===== src/rtl/lsu_issue_queue_pkg.sv =====
// Shared types for the LSU issue queue: uop metadata, physical register
// numbers, queue sizing constants and the queue pointer type.
package lsu_issue_queue_pkg;

  localparam int LSU_IQ_DEPTH      = 8;
  localparam int LSU_IQ_WAKE_PORTS = 4;
  localparam int PRF_W             = 6;
  localparam int ROB_IDX_W         = 7;

  typedef logic [PRF_W-1:0] PRFNum;

  typedef logic [$clog2(LSU_IQ_DEPTH)-1:0] lsu_iq_ptr_t;

  typedef struct packed {
    PRFNum op0PAddr;
    PRFNum op1PAddr;
  } Ops_Info;

  typedef struct packed {
    logic [ROB_IDX_W-1:0] robIdx;
    logic                 isStore;
    Ops_Info              ops;
    logic                 prs1_rdy;
    logic                 prs2_rdy;
  } LSU_Queue_Meta;

  typedef struct packed {
    logic [ROB_IDX_W-1:0] robIdx;
    logic                 valid;
  } Arbitration_Info;

endpackage


===== src/rtl/lsu_iq_wakeup_match.sv =====
// Compares one physical register tag against every PRF wakeup broadcast
// port and flags a hit when any valid port carries that tag.
module lsu_iq_wakeup_match
  import lsu_issue_queue_pkg::*;
#(
  parameter int WAKE_PORTS = LSU_IQ_WAKE_PORTS
) (
  input  PRFNum                  tag_i,
  input  logic [WAKE_PORTS-1:0]  wake_valid_i,
  input  PRFNum [WAKE_PORTS-1:0] wake_prf_i,
  output logic                   hit_o
);

  // OR-reduce the per-port tag comparisons.
  always_comb begin
    // NOTE: combinational blocks assign a default first so no path leaves
    // the output unassigned (which would infer a latch).
    hit_o = 1'b0;
    for (int p = 0; p < WAKE_PORTS; p++) begin
      if (wake_valid_i[p] && (wake_prf_i[p] == tag_i)) begin
        hit_o = 1'b1;
      end
    end
  end

endmodule


===== src/rtl/lsu_issue_queue.sv =====
// In-order load/store issue queue. Accepts up to two uops per cycle from
// dispatch, tracks source readiness through PRF wakeups and issues the head
// entry once both of its operands are ready.
// Optional feature macro: LSU_IQ_WAKEUP_BYPASS_EN -- when defined, wakeups
// arriving in the enqueue cycle also mark the incoming uops ready.
module lsu_issue_queue
  import lsu_issue_queue_pkg::*;
#(
  parameter int DEPTH      = LSU_IQ_DEPTH,
  parameter int WAKE_PORTS = LSU_IQ_WAKE_PORTS,
  parameter int PTR_W      = $clog2(DEPTH)
) (
  input  logic                   clk,
  input  logic                   rst_n,
  input  logic                   flush,
  input  logic                   enq_wen_0,
  input  logic                   enq_wen_1,
  input  LSU_Queue_Meta          enq_din_0,
  input  LSU_Queue_Meta          enq_din_1,
  input  logic [WAKE_PORTS-1:0]  wake_valid,
  input  PRFNum [WAKE_PORTS-1:0] wake_prf,
  output logic                   free_ge2,
  output logic                   issue_valid,
  input  logic                   issue_ready,
  output LSU_Queue_Meta          issue_dout,
  output logic                   empty,
  output logic [PTR_W:0]         count
);

  LSU_Queue_Meta     mem_q [DEPTH];
  logic [DEPTH-1:0]  prs1_rdy_q, prs1_rdy_d;
  logic [DEPTH-1:0]  prs2_rdy_q, prs2_rdy_d;
  logic [PTR_W-1:0]  head_q, head_d;
  logic [PTR_W-1:0]  tail_q, tail_d;
  logic [PTR_W:0]    count_q, count_d;

  logic [PTR_W-1:0]  tail_p1;
  logic [DEPTH-1:0]  hit1, hit2;
  logic              do_enq0, do_enq1, do_pop;
  logic              enq0_rdy1, enq0_rdy2, enq1_rdy1, enq1_rdy2;

  // Status outputs come only from registered state.
  assign empty       = (count_q == '0);
  assign free_ge2    = (count_q <= (PTR_W+1)'(DEPTH - 2));
  assign count       = count_q;
  assign issue_valid = !empty && prs1_rdy_q[head_q] && prs2_rdy_q[head_q];

  // Handshakes; a flush discards both the enqueue and the issue this cycle.
  // Pops are deliberately not credited toward enqueue space.
  assign do_enq0 = enq_wen_0 && free_ge2 && !flush;
  assign do_enq1 = do_enq0 && enq_wen_1;
  assign do_pop  = issue_valid && issue_ready && !flush;
  assign tail_p1 = tail_q + PTR_W'(1);

  // Wakeup comparators for every slot. Unoccupied slots may also match, which
  // is harmless because enqueue overwrites their ready bits.
  for (genvar e = 0; e < DEPTH; e++) begin : g_entry
    lsu_iq_wakeup_match #(.WAKE_PORTS(WAKE_PORTS)) u_match_op0 (
      .tag_i        (mem_q[e].ops.op0PAddr),
      .wake_valid_i (wake_valid),
      .wake_prf_i   (wake_prf),
      .hit_o        (hit1[e])
    );
    lsu_iq_wakeup_match #(.WAKE_PORTS(WAKE_PORTS)) u_match_op1 (
      .tag_i        (mem_q[e].ops.op1PAddr),
      .wake_valid_i (wake_valid),
      .wake_prf_i   (wake_prf),
      .hit_o        (hit2[e])
    );
  end

`ifdef LSU_IQ_WAKEUP_BYPASS_EN
  logic byp0_1, byp0_2, byp1_1, byp1_2;

  lsu_iq_wakeup_match #(.WAKE_PORTS(WAKE_PORTS)) u_byp0_op0 (
    .tag_i(enq_din_0.ops.op0PAddr), .wake_valid_i(wake_valid), .wake_prf_i(wake_prf), .hit_o(byp0_1)
  );
  lsu_iq_wakeup_match #(.WAKE_PORTS(WAKE_PORTS)) u_byp0_op1 (
    .tag_i(enq_din_0.ops.op1PAddr), .wake_valid_i(wake_valid), .wake_prf_i(wake_prf), .hit_o(byp0_2)
  );
  lsu_iq_wakeup_match #(.WAKE_PORTS(WAKE_PORTS)) u_byp1_op0 (
    .tag_i(enq_din_1.ops.op0PAddr), .wake_valid_i(wake_valid), .wake_prf_i(wake_prf), .hit_o(byp1_1)
  );
  lsu_iq_wakeup_match #(.WAKE_PORTS(WAKE_PORTS)) u_byp1_op1 (
    .tag_i(enq_din_1.ops.op1PAddr), .wake_valid_i(wake_valid), .wake_prf_i(wake_prf), .hit_o(byp1_2)
  );

  assign enq0_rdy1 = enq_din_0.prs1_rdy | byp0_1;
  assign enq0_rdy2 = enq_din_0.prs2_rdy | byp0_2;
  assign enq1_rdy1 = enq_din_1.prs1_rdy | byp1_1;
  assign enq1_rdy2 = enq_din_1.prs2_rdy | byp1_2;
`else
  // Without the bypass, a wakeup coinciding with enqueue is not captured.
  assign enq0_rdy1 = enq_din_0.prs1_rdy;
  assign enq0_rdy2 = enq_din_0.prs2_rdy;
  assign enq1_rdy1 = enq_din_1.prs1_rdy;
  assign enq1_rdy2 = enq_din_1.prs2_rdy;
`endif

  // Next-state for pointers, occupancy and per-entry ready bits.
  always_comb begin
    prs1_rdy_d = prs1_rdy_q | hit1;
    prs2_rdy_d = prs2_rdy_q | hit2;
    head_d     = head_q;
    tail_d     = tail_q;
    count_d    = count_q + (PTR_W+1)'(do_enq0) + (PTR_W+1)'(do_enq1) - (PTR_W+1)'(do_pop);
    if (do_enq0) begin
      prs1_rdy_d[tail_q] = enq0_rdy1;
      prs2_rdy_d[tail_q] = enq0_rdy2;
      tail_d             = tail_p1;
    end
    if (do_enq1) begin
      prs1_rdy_d[tail_p1] = enq1_rdy1;
      prs2_rdy_d[tail_p1] = enq1_rdy2;
      tail_d              = tail_q + PTR_W'(2);
    end
    if (do_pop) begin
      head_d = head_q + PTR_W'(1);
    end
    if (flush) begin
      head_d  = '0;
      tail_d  = '0;
      count_d = '0;
    end
  end

  // Control state register with asynchronous clear.
  always_ff @(posedge clk or negedge rst_n) begin
    if (!rst_n) begin
      // NOTE: sequential state uses non-blocking assignments so every
      // register samples the pre-edge values of its neighbours.
      head_q     <= '0;
      tail_q     <= '0;
      count_q    <= '0;
      prs1_rdy_q <= '0;
      prs2_rdy_q <= '0;
    end else begin
      head_q     <= head_d;
      tail_q     <= tail_d;
      count_q    <= count_d;
      prs1_rdy_q <= prs1_rdy_d;
      prs2_rdy_q <= prs2_rdy_d;
    end
  end

  // Payload storage, written at the tail on accepted enqueues.
  // NOTE: the payload array has no reset; occupancy and ready bits decide
  // what is visible, so clearing it would only cost reset fan-out.
  always_ff @(posedge clk) begin
    if (do_enq0) mem_q[tail_q]  <= enq_din_0;
    if (do_enq1) mem_q[tail_p1] <= enq_din_1;
  end

  // Head view with live ready bits; forced to zero while the queue is empty.
  always_comb begin
    issue_dout = '0;
    if (!empty) begin
      issue_dout          = mem_q[head_q];
      issue_dout.prs1_rdy = prs1_rdy_q[head_q];
      issue_dout.prs2_rdy = prs2_rdy_q[head_q];
    end
  end

  // Dispatch protocol checks: these writes are dropped by the queue.
  a_enq_space: assert property (@(posedge clk) disable iff (!rst_n)
                                !(enq_wen_0 && !free_ge2 && !flush))
    else $warning("lsu_issue_queue: enqueue dropped, fewer than 2 free entries");

  a_enq_order: assert property (@(posedge clk) disable iff (!rst_n)
                                !(enq_wen_1 && !enq_wen_0))
    else $warning("lsu_issue_queue: enq_wen_1 without enq_wen_0 ignored");

endmodule


===== config.mk =====
export PLATFORM = ihp-sg13g2
export DESIGN_NAME = lsu_issue_queue
export DESIGN_NICKNAME = d
export VERILOG_FILES = /design/src/rtl/lsu_issue_queue_pkg.sv /design/src/rtl/lsu_iq_wakeup_match.sv /design/src/rtl/lsu_issue_queue.sv
export SDC_FILE = /design/constraint.sdc
export NUM_CORES = 1
export LEC_CHECK = 0
export BUFFER_PORTS_ARGS = -buffer_cell sg13g2_buf_2
export CELL_PAD_IN_SITES_DETAIL_PLACEMENT = 1
export CELL_PAD_IN_SITES_GLOBAL_PLACEMENT = 1
export CORE_AREA = 18 18 309 254
export DETAILED_ROUTE_END_ITERATION = 8
export DIE_AREA = 0 0 327 272
export HOLD_SLACK_MARGIN = 0.15
export PLACE_DENSITY = 0.72
export SETUP_SLACK_MARGIN = 0.15
export SYNTH_ARGS = -nofsm -noshare
export SYNTH_HDL_FRONTEND = slang
export SYNTH_SLANG_ARGS = --single-unit

===== constraint.sdc =====
create_clock -name clk -period 3.89 [get_ports clk]
set_input_delay 0.778 -clock clk [delete_from_list [all_inputs] [get_ports clk]]
set_output_delay 0.778 -clock clk [all_outputs]
set_load 0.01 [all_outputs]

==> metrics.log, run 1 <==
[metrics] run status: finished, violations left
[metrics] violations in the final reports: max-fanout violations
[metrics] pins over their fanout limit: 1
[metrics] violation count after the first detailed-routing iteration: slightly above 700
[metrics] footprint of the multi-input gates: roughly 0.015 mm2
[metrics] CTS resizes: 0
[metrics] worst voltage drop across the vdd grid: 9.64 mV
[metrics] worst path setup slack after routing: about 1 ns
[metrics] Clock Latency Late Sink: 0.30 ns
[metrics] number of I/O port buffers: roughly 110
[metrics] critical-path maximum fanout: 8
[metrics] worst-path cell chain: buf_2 > nor2b_1 > nand4_1 > nor4_1 > nor2_1 > buf_1 > nand2_1 > nand2_1
[metrics] count of distinct cell types in the synthesized netlist: 32
[metrics] transition time at the pin with the least slew margin: ~1 ns
[metrics] Detailed Place HPWL: ~63000 um
[metrics] Setup Viol. Count Final: 0
[metrics] wire length of the first global-routing pass: 117000 um
[metrics] number of antenna violations at the first check in global routing: 0
[metrics] core area: roughly 0.068 mm2
[metrics] Clock H-tree levels: 5
[metrics] count of endpoints failing hold in the final timing report: 0
[metrics] number of fill cells: approximately 4700
[metrics] Setup Fix Bufs, Post-CTS: 0
[metrics] CTS sink count: 186
[metrics] fraction of the cycle the final worst path needs: between 70 and 80%
[metrics] Antenna diodes: 0
[metrics] # hold bufs at CTS: 0
[metrics] flop and latch count out of synthesis: ~190
[metrics] RSZ-0062 raised after global routing: false
[metrics] width of the die: between 300 and 400 um
[metrics] per-cell routed wire length: between 40 and 50 um
[metrics] arrival time worst endpoint: 3.07 ns
[metrics] power per standard cell area: ~280 mW/mm2
[metrics] Final Slew Violations: 0
[metrics] total DRC errors in the routed layout: 0
[metrics] kind of critical path: in2reg
[metrics] register area: 0.00911 mm2
[metrics] Vias/cell: slightly below 7
[metrics] setup total negative slack: 0 ns
[metrics] synthesized area divided by synthesized cell count: roughly 15 um2
[metrics] commonest non-fill, non-tap cell in the layout: sg13g2_nand2_1
[metrics] worst hold path class: reg2reg
[metrics] number of CTS-inserted buffers: 49
[metrics] Yosys Warn Count: 1
[metrics] remaining number of nets flagged by the antenna check after routing: 0
[metrics] post-route minimum period: 2.91 ns
[metrics] worst-case headroom to the max-slew limit: between 60 and 70%
[metrics] leading cell types in the layout, fill and taps excluded: sg13g2_nand2_1, sg13g2_xnor2_1, sg13g2_dfrbpq_1
[metrics] post-placement setup slack: approximately 0.77 ns
[metrics] number of well-tap cells placed: 0
[metrics] iteration count of the initial detailed-routing pass: 5
[metrics] max-cap violations: 0
[metrics] sequential cell area fraction in the yosys report: about a third
[metrics] Bufs on Longest Clock Path: 3
[metrics] total standard cell area after synthesis: approximately 0.027 mm2
[metrics] Setup Skew: a little under 0.009 ns
[metrics] clk slew on worst S/H paths: 0.02 ns
[metrics] number of global-route vias before repair: 13800
[metrics] Area growth syn-to-layout: 10.7%
[metrics] kind of end point of the critical path: flip-flop
[metrics] most frequent cell on the critical path: sg13g2_nand2_1
[metrics] count of vias placed by the detailed router: about 13000
[metrics] global placement routability congestion: about 0.52
[metrics] CP required: 4.05 ns
[metrics] FP Rows: 62
[metrics] full die area: 0.0889 mm2
[metrics] startpoint types: input port
[metrics] y dimension of the die: between 200 and 300 um
[metrics] static leakage: roughly 2400 nW
[metrics] CTS tree: done
[metrics] Gate Count Post-Synth: 1767
[metrics] final global-route overflow total: 0
[metrics] Total Wirelength: around 82000 um
[metrics] overall fraction of global-route tracks in use: a little under an eighth
[metrics] initial cell density of the core: 39.4%
[metrics] maximum number of pins on one net before global-route repair: 17
[metrics] number of nets at the end of the flow: around 2000
[metrics] Critical Path Max Stage Delay: roughly 0.62 ns
[metrics] cell at the root of the clock tree: sg13g2_buf_16
[metrics] I/O pin cnt: between 100 and 150
[metrics] CP max-delay cell: sg13g2_nand4_1
[metrics] achievable clock frequency: approximately 340 MHz
[metrics] fraction of layout cells with a size suffix above 1: approximately 8.6%
[metrics by stage]
| step | utilization, % | total power, W | hold WS [ns] | instance area [um2] | instances |
|---|---|---|---|---|---|
| detailed placement | 40.2 | 0.00561 | 0.285 | 27400 | 1890 |
| finish | 43.6 | 0.00827 | 0.288 | 29600 | 1945 |
| floorplan | - | 0.00504 | 0.266 | 27900 | 1926 |
| CTS | 43.6 | 0.00821 | 0.287 | 29600 | 1945 |
| global placement | 40.2 | 0.00553 | 0.277 | 27400 | 1890 |
| global route | 43.6 | 0.00852 | 0.307 | 29600 | 1945 |
[flip-flops by register name, indices dropped and copies added, names as in the netlist]
name,flops
mem_q,160
prs2_rdy_q,8
count,4
tail_q,3
prs1_rdy_q,8
head_q,3
[cells in the mapped netlist (all sizes together)]
| library cell | count | area (um2) |
|---|---|---|
| nand4 | 66 | 719 |
| xor2 | 175 | 2540 |
| nand3b | 1 | 12.7 |
| and3 | 1 | 12.7 |
| dfrbpq | 186 | 9110 |
| xnor2 | 216 | 3140 |
| nand2 | 346 | 2510 |
| or2 | 14 | 127 |
| a22oi | 174 | 1890 |
| a21o | 2 | 25.4 |
| a221oi | 4 | 58.1 |
| tiehi | 1 | 7.26 |
| or3 | 1 | 12.7 |
| nand2b | 23 | 209 |
| and2 | 5 | 45.4 |
| nor2b | 7 | 63.5 |
| inv | 18 | 98.0 |
| nor3 | 12 | 145 |
| buf | 296 | 2630 |
| nor4 | 76 | 827 |
| mux4 | 42 | 1600 |
| nor2 | 30 | 236 |
| nand3 | 10 | 90.7 |
| a21oi | 28 | 254 |
| o21ai | 20 | 181 |
| mux2 | 13 | 236 |
[critical path: cells and delay by family]
family	cells	cell delay [ns]
buffers and inverters	2	0.31
and+or+nand+nor	6	1.98
[logic make-up after synthesis]
family                    after synthesis  synth area share [%]
and+or+nand+nor                       592                  18.7
xor gates and xnor gates              391                  21.2
buffers and inverters                 314                  10.2
AOI/OAI and AO/OA                     228                  8.99
DFF                                   186                  34.0
muxes                                  55                  6.86
other                                   1                0.0271
[metal layers]
metal	part of all wire (%)	vias to the layer above	wire length [um]	track usage, %
Metal1	-	6306	-	-
Metal2	47	6524	38300	26.7
Metal3	49	493	39800	20.9
Metal4	4.7	12	3840	0.529
Metal5	0.060	-	49	0
[worst paths after layout]
check | startpoint | endpoint | slack, ns | cells after the start
setup / recovery | enq_wen_0 | mem_q[1][8]$_DFFE_PP_ | 0.98 | 8
hold / removal | mem_q[1][19]$_DFFE_PP_ | mem_q[1][19]$_DFFE_PP_ | 0.29 | 2
setup reg to reg | count[3]$_DFF_PN0_ | mem_q[1][8]$_DFFE_PP_ | 1.33 | 7
hold reg to reg | mem_q[1][19]$_DFFE_PP_ | mem_q[1][19]$_DFFE_PP_ | 0.29 | 2
max in group asynchronous | rst_n | prs1_rdy_q[6]$_DFF_PN0_ | 2.84 | 2
min in group asynchronous | rst_n | count[3]$_DFF_PN0_ | 0.71 | 1
[where the power goes]
part | internal [W] | total [W] | switching, W
clock network | 0.00183 | 0.00261 | 0.000776
registers | 0.00329 | 0.00386 | 0.000576
logic | 0.000899 | 0.00180 | 0.000897
total | 0.00602 | 0.00827 | 0.00225
[area by class of cell]
class | count | area share, %
Tie cell | 160 | 3.92
Inverter | 18 | 0.330
Multi-Input combinational cell | 1266 | 50.4
Clock buffer | 49 | 7.50
Sequential cell | 186 | 30.7
Timing Repair Buffer | 260 | 7.03
Clock inverter | 6 | 0.110
Power figures use the tool's default switching activity.
==> run 2: changes to the inputs <==
Settings changed: PLACE_DENSITY 0.72 to 0.75.
Clock period 3.89 ns to 2.4 ns, I/O delays scaled along.
==> metrics.log, run 2 (same netlist as run 1, synthesis figures left out) <==
[metrics] count of endpoints failing hold in the final timing report: 0
[metrics] Detailed Place HPWL: between 60000 and 70000 um
[metrics] max-cap violations: 0
[metrics] achievable clock frequency: 477 MHz
[metrics] Clock H-tree levels: 5
[metrics] power per standard cell area: ~450 mW/mm2
[metrics] iteration count of the initial detailed-routing pass: 4
[metrics] number of nets at the end of the flow: a little over 2000
[metrics] wire length of the first global-routing pass: roughly 120000 um
[metrics] Setup Skew: around 0.0085 ns
[metrics] CTS tree: done
[metrics] leading cell types in the layout, fill and taps excluded: sg13g2_nand2_1, sg13g2_xnor2_1, sg13g2_dfrbpq_1
[metrics] worst-case hold path end point: mem_q[1][15]$_DFFE_PP_
[metrics] critical-path maximum fanout: 8
[metrics] maximum number of pins on one net before global-route repair: 17
[metrics] full die area: just under 0.09 mm2
[metrics] Clock Latency Late Sink: 0.30 ns
[metrics] kind of critical path: reg2out
[metrics] remaining number of nets flagged by the antenna check after routing: 0
[metrics] post-route cell area: ~0.030 mm2
[metrics] core area: a little under 0.07 mm2
[metrics] number of global-route vias before repair: ~14000
[metrics] kind of end point of the critical path: output port
[metrics] arrival time worst endpoint: roughly 1.6 ns
[metrics] RSZ-0062 raised after global routing: false
[metrics] CTS sink count: 186
[metrics] reg-to-reg critical path startpoint: count[0]$_DFF_PN0_
[metrics] total DRC errors in the routed layout: 0
[metrics] number of well-tap cells placed: 0
[metrics] Total Wirelength: between 80000 and 90000 um
[metrics] run status: finished, violations left
[metrics] biggest registers after layout: mem_q: 160 flops, prs1_rdy_q: 8 flops, prs2_rdy_q: 8 flops
[metrics] startpoint of the worst hold path: mem_q[1][15]$_DFFE_PP_
[metrics] FP Rows: 62
[metrics] final global-route overflow total: 0
[metrics] global placement routability congestion: about 0.52
[metrics] setup slack on the worst flop-to-flop path: a little under 0.6 ns
[metrics] worst r2r path cells: 8
[metrics] WHS Path Cells: 2
[metrics] count of vias placed by the detailed router: around 14000
[metrics] number of CTS-inserted buffers: roughly 50
[metrics] static leakage: ~2400 nW
[metrics] Antenna diodes: 0
[metrics] reg2reg end: mem_q[6][5]$_DFFE_PP_
[metrics] Final Slew Violations: 0
[metrics] fraction of layout cells with a size suffix above 1: around 10%
[metrics] post-route minimum period: roughly 2.1 ns
[metrics] setup total negative slack: 0 ns
[metrics] number of I/O port buffers: around 110
[metrics] I/O pin cnt: 107
[metrics] placed instance area: approximately 0.028 mm2
[metrics] Vias/cell: between 6 and 7
[metrics] fraction of the cycle the final worst path needs: between 80% and 90%
[metrics] violation count after the first detailed-routing iteration: between 900 and 1000
[metrics] number of antenna violations at the first check in global routing: 0
[metrics] worst hold path class: reg2reg
[metrics] worst-case headroom to the max-slew limit: approximately four fifths
[metrics] clk slew on worst S/H paths: around 0.020 ns
[metrics] y dimension of the die: roughly 270 um
[metrics] # hold bufs at CTS: 0
[metrics] cell at the root of the clock tree: sg13g2_buf_16
[metrics] CP required: roughly 1.9 ns
[metrics] register containing the most flip-flops in the final layout: mem_q
[metrics] initial cell density of the core: about two fifths
[metrics] worst voltage drop across the vdd grid: approximately 8.6 mV
[metrics] number of fill cells: about 4700
[metrics] pins over their fanout limit: 1
[metrics] commonest non-fill, non-tap cell in the layout: sg13g2_nand2_1
[metrics] flip-flop count of the largest register after layout: 160
[metrics] width of the die: ~330 um
[metrics] overall fraction of global-route tracks in use: between 10% and 20%
[metrics] Bufs on Longest Clock Path: 3
[metrics] violations in the final reports: max-fanout violations
[metrics] per-cell routed wire length: about 42 um
[metrics] transition time at the pin with the least slew margin: between 0.4 and 0.5 ns
[metrics] startpoint types: flip-flop
[metrics] Setup Viol. Count Final: 0
[metrics] Area growth syn-to-layout: 11.5%
## run 2: changes by cell type in the layout (fill, tap and decap cells not counted), moves of 2 or more
| cell | change |
|---|---|
| sg13g2_buf_2 | +19 |
| sg13g2_dfrbpq_2 | +2 |
| sg13g2_buf_4 | +3 |
| sg13g2_buf_1 | -10 |
| sg13g2_buf_8 | +3 |
| sg13g2_dfrbpq_1 | -2 |
## run 2: worst max-delay path, cell delays in order, from the launching register on
cell and delay, ns:
sg13g2_dfrbpq_2 0.26, sg13g2_buf_1 0.13, sg13g2_buf_1 0.19, sg13g2_buf_2 0.20, sg13g2_mux4_1 0.25, sg13g2_nand2_1 0.04, sg13g2_a21oi_1 0.12, sg13g2_buf_2 0.12
## run 2: how the worst max path moves through the flow
stage	startpoint	to	slack (ns)	cells after the start
after floorplan	enq_wen_0	prs1_rdy_q[6]$_DFF_PN0_	0.88	9
after global placement	enq_wen_0	mem_q[2][6]$_DFFE_PP_	0.36	9
after detailed placement	enq_wen_0	mem_q[0][4]$_DFFE_PP_	0.31	9
after CTS	count[1]$_DFF_PN0_	issue_dout[14]	0.19	5
after global routing	head_q[0]$_DFFE_PN0P_	issue_dout[14]	0.17	7
final	head_q[0]$_DFFE_PN0P_	issue_dout[13]	0.31	7
## run 2: per-stage QoR
stage          setup slack, ns  total power, W  util (%)  hold slack, ns  instances
2_1_floorplan            0.883         0.00817         -           0.266       1926
3_3_place_gp             0.364         0.00894      40.5           0.278       1903
3_5_place_dp             0.306         0.00909      40.5           0.284       1903
4_1_cts                  0.188          0.0133      43.9           0.285       1960
5_1_grt                  0.168          0.0138      43.9           0.289       1960
6_report                 0.305          0.0134      43.9           0.290       1960
## run 2: layout make-up
| type | instances | area (um2) | share of cell area (%) |
|---|---|---|---|
| Tie cell | 160 | 1160 | 3.89 |
| Multi-Input combinational cell | 1266 | 14900 | 50.0 |
| Clock buffer | 49 | 2220 | 7.44 |
| Sequential cell | 186 | 9120 | 30.5 |
| Timing Repair Buffer | 275 | 2300 | 7.69 |
| Inverter | 18 | 98.0 | 0.328 |
| Clock inverter | 6 | 32.7 | 0.109 |
## run 2: timing repair
action	CTS	global route
setup buffers	2	0
pin swaps	1	0
resized for setup	3	2
setup endpoints to repair	11	2
## run 2: routing by layer
metal	up-vias	GRT usage (%)	routed length, um
Metal1	6344	-	-
Metal4	20	0.524	4550
Metal5	-	0.0307	240
Metal2	6572	27.4	37700
Metal3	575	20.7	39400
## run 2: where the power goes
group	internal [W]	switching, W
Sequential	0.00533	0.000916
Combinational	0.00147	0.00147
Clock	0.00297	0.00124
==> run 3: changes to the inputs <==
--- a/config.mk
+++ b/config.mk
@@ -9,9 +9,9 @@
 export CELL_PAD_IN_SITES_DETAIL_PLACEMENT = 1
 export CELL_PAD_IN_SITES_GLOBAL_PLACEMENT = 1
-export CORE_AREA = 18 18 309 254
+export CORE_AREA = 18 18 292 241
 export DETAILED_ROUTE_END_ITERATION = 8
-export DIE_AREA = 0 0 327 272
+export DIE_AREA = 0 0 310 259
 export HOLD_SLACK_MARGIN = 0.15
-export PLACE_DENSITY = 0.75
+export PLACE_DENSITY = 0.82
 export SETUP_SLACK_MARGIN = 0.15
 export SYNTH_ARGS = -nofsm -noshare
==> constraint.sdc (replaced) <==
create_clock -name clk -period 2.4 [get_ports clk]
set_input_delay 0.24 -clock clk [delete_from_list [all_inputs] [get_ports clk]]
set_output_delay 0.24 -clock clk [all_outputs]
set_load 0.01 [all_outputs]
==> metrics.log, run 3 (same netlist as run 1, synthesis figures left out) <==
[metrics] run status: finished, violations left
[metrics] violations in the final reports: max-fanout violations
[metrics] Metal2 Use GR: approximately a third
[metrics] Final Slew Violations: 0
[metrics] CTS sink count: 186
[metrics] fraction of the cycle the final worst path needs: approximately nine tenths
[metrics] number of CTS-inserted buffers: just under 50
[metrics] Metal4 layer usage reported by global route: 0.935%
[metrics] y dimension of the die: 259 um
[metrics] fraction of layout cells with a size suffix above 1: a little under a tenth
[metrics] number of well-tap cells placed: 0
[metrics] CTS tree: done
[metrics] Bufs on Longest Clock Path: 3
[metrics] CP required: ~2.7 ns
[metrics] Total Wirelength: about 87000 um
[metrics] worst-case hold path end point: mem_q[1][9]$_DFFE_PP_
[metrics] startpoint of the worst hold path: enq_din_0[9]
[metrics] total DRC errors in the routed layout: 0
[metrics] setup slack on the worst flop-to-flop path: 0.27 ns
[metrics] number of nets at the end of the flow: 2089
[metrics] initial cell density of the core: 44.7%
[metrics] FP Rows: 58
[metrics] transition time at the pin with the least slew margin: 0.643 ns
[metrics] achievable clock frequency: between 400 and 500 MHz
[metrics] worst hold path class: in2reg
[metrics] Clock Latency Late Sink: roughly 0.39 ns
[metrics] maximum number of pins on one net before global-route repair: 17
[metrics] RSZ-0062 raised after global routing: false
[metrics] reg2reg end: mem_q[2][13]$_DFFE_PP_
[metrics] Detailed Place HPWL: 64600 um
[metrics] final core utilization: 50.0%
[metrics] flip-flop count of the largest register after layout: 160
[metrics] worst-case headroom to the max-slew limit: about 74%
[metrics] Vias/cell: ~7.2
[metrics] Critical Path Max Stage Delay: 0.36 ns
[metrics] arrival time worst endpoint: approximately 2.4 ns
[metrics] overall fraction of global-route tracks in use: between 10% and 20%
[metrics] footprint of the multi-input gates: around 0.015 mm2
[metrics] Area growth syn-to-layout: 11.9%
[metrics] post-placement setup slack: about 0.42 ns
[metrics] number of I/O port buffers: 106
[metrics] count of vias placed by the detailed router: 14500
[metrics] Setup Skew: 0.00948 ns
[metrics] worst path setup slack after routing: 0.254 ns
[metrics] biggest registers after layout: mem_q: 160 flops, prs1_rdy_q: 8 flops, prs2_rdy_q: 8 flops
[metrics] kind of critical path: in2reg
[metrics] final global-route overflow total: 0
[metrics] Antenna diodes: 0
[metrics] Clock H-tree levels: 5
[metrics] worst-path cell chain: dlygate4sd3_1 > buf_2 > inv_1 > nand4_1 > buf_2 > buf_1 > nor3_2 > buf_1 > nand2_1 > nand2_1 > dlygate4sd3_1
[metrics] critical-path maximum fanout: 8
[metrics] GR peak layer: Metal2
[metrics] post-route minimum period: around 2.1 ns
[metrics] pins over their fanout limit: 1
[metrics] number of antenna violations at the first check in global routing: 0
[metrics] GR Metal3 Demand/Resource: a little under a quarter
[metrics] CP max-delay cell: sg13g2_dlygate4sd3_1
[metrics] count of endpoints failing hold in the final timing report: 0
[metrics] register area: between 0.009 and 0.01 mm2
[metrics] remaining number of nets flagged by the antenna check after routing: 0
[metrics] worst r2r path cells: 9
[metrics] full die area: around 0.080 mm2
[metrics] per-cell routed wire length: approximately 43 um
[metrics] WHS Path Cells: 3
[metrics] reg-to-reg critical path startpoint: count[0]$_DFF_PN0_
[metrics] core area: 0.0600 mm2
[metrics] leading cell types in the layout, fill and taps excluded: sg13g2_nand2_1, sg13g2_xnor2_1, sg13g2_dfrbpq_1
[metrics] register containing the most flip-flops in the final layout: mem_q
[metrics] post-layout power: ~0.012 W
[metrics] setup total negative slack: 0 ns
[metrics] violation count after the first detailed-routing iteration: between 1000 and 1500
[metrics] kind of end point of the critical path: flip-flop
[metrics] clk slew on worst S/H paths: ~0.030 ns
[metrics] width of the die: slightly above 300 um
[metrics] global placement routability congestion: 0.563
[metrics] number of global-route vias before repair: between 10000 and 15000
[metrics] cell at the root of the clock tree: sg13g2_buf_8
[metrics] worst voltage drop across the vdd grid: 7.92 mV
[metrics] commonest non-fill, non-tap cell in the layout: sg13g2_nand2_1
[metrics] startpoint types: input port
[metrics] wire length of the first global-routing pass: ~120000 um
[metrics] iteration count of the initial detailed-routing pass: 5
[metrics] max-cap violations: 0
[metrics] I/O pin cnt: about 110
[metrics] Setup Viol. Count Final: 0
[metrics] static leakage: between 1500 and 2000 nW
[metrics] number of fill cells: ~4100
[metrics] power per standard cell area: ~420 mW/mm2
run 3: layout make-up:
type	instances	area share [%]
Clock buffer	49	5.02
Clock inverter	6	0.109
Inverter	18	0.327
Multi-Input combinational cell	1266	49.9
Sequential cell	186	30.4
Tie cell	160	3.87
Timing Repair Buffer	330	10.4
run 3: metrics by stage:
stage,area (um2),hold slack (ns),std cells
2_1_floorplan,27900,0.266,1926
3_3_place_gp,27500,0.275,1903
3_5_place_dp,27500,0.283,1903
4_1_cts,29900,0.152,2009
5_1_grt,30000,0.162,2015
6_report,30000,0.187,2015
run 3: worst max-delay path by stage:
stage                                startpoint                      end  slack, ns
after global routing         count[3]$_DFF_PN0_   mem_q[7][11]$_DFFE_PP_       0.15
after global placement                enq_wen_0  prs2_rdy_q[4]$_DFF_PN0_       0.47
after floorplan           head_q[0]$_DFFE_PN0P_       count[2]$_DFF_PN0_       1.06
final                                     flush   mem_q[2][13]$_DFFE_PP_       0.25
after detailed placement              enq_wen_0   mem_q[3][11]$_DFFE_PP_       0.42
after CTS                    count[3]$_DFF_PN0_   mem_q[2][13]$_DFFE_PP_       0.19
run 3: per-layer routing:
layer / wire length (um) / vias to the layer above
Metal2: 39700 / 7122
Metal1: - / 6440
Metal4: 6430 / 39
Metal5: 341 / -
Metal3: 40200 / 926
run 3: critical path: cells and delay by family:
kind,cells,cell delay [ns]
simple gates,4,0.64
buf+inv,7,1.52
run 3: repair_timing:
item | CTS | global route
hold buffers | 51 | 0
endpoints found under the setup margin | 9 | 10
pin swaps | 0 | 3
gates resized for setup | 4 | 1
hold endpoints to repair | 152 | 0
setup buffers | 0 | 6
run 3: power by group:
group,internal (W),switching (W)
Clock,0.00199,0.00109
Combinational,0.00154,0.00155
Sequential,0.00532,0.000956
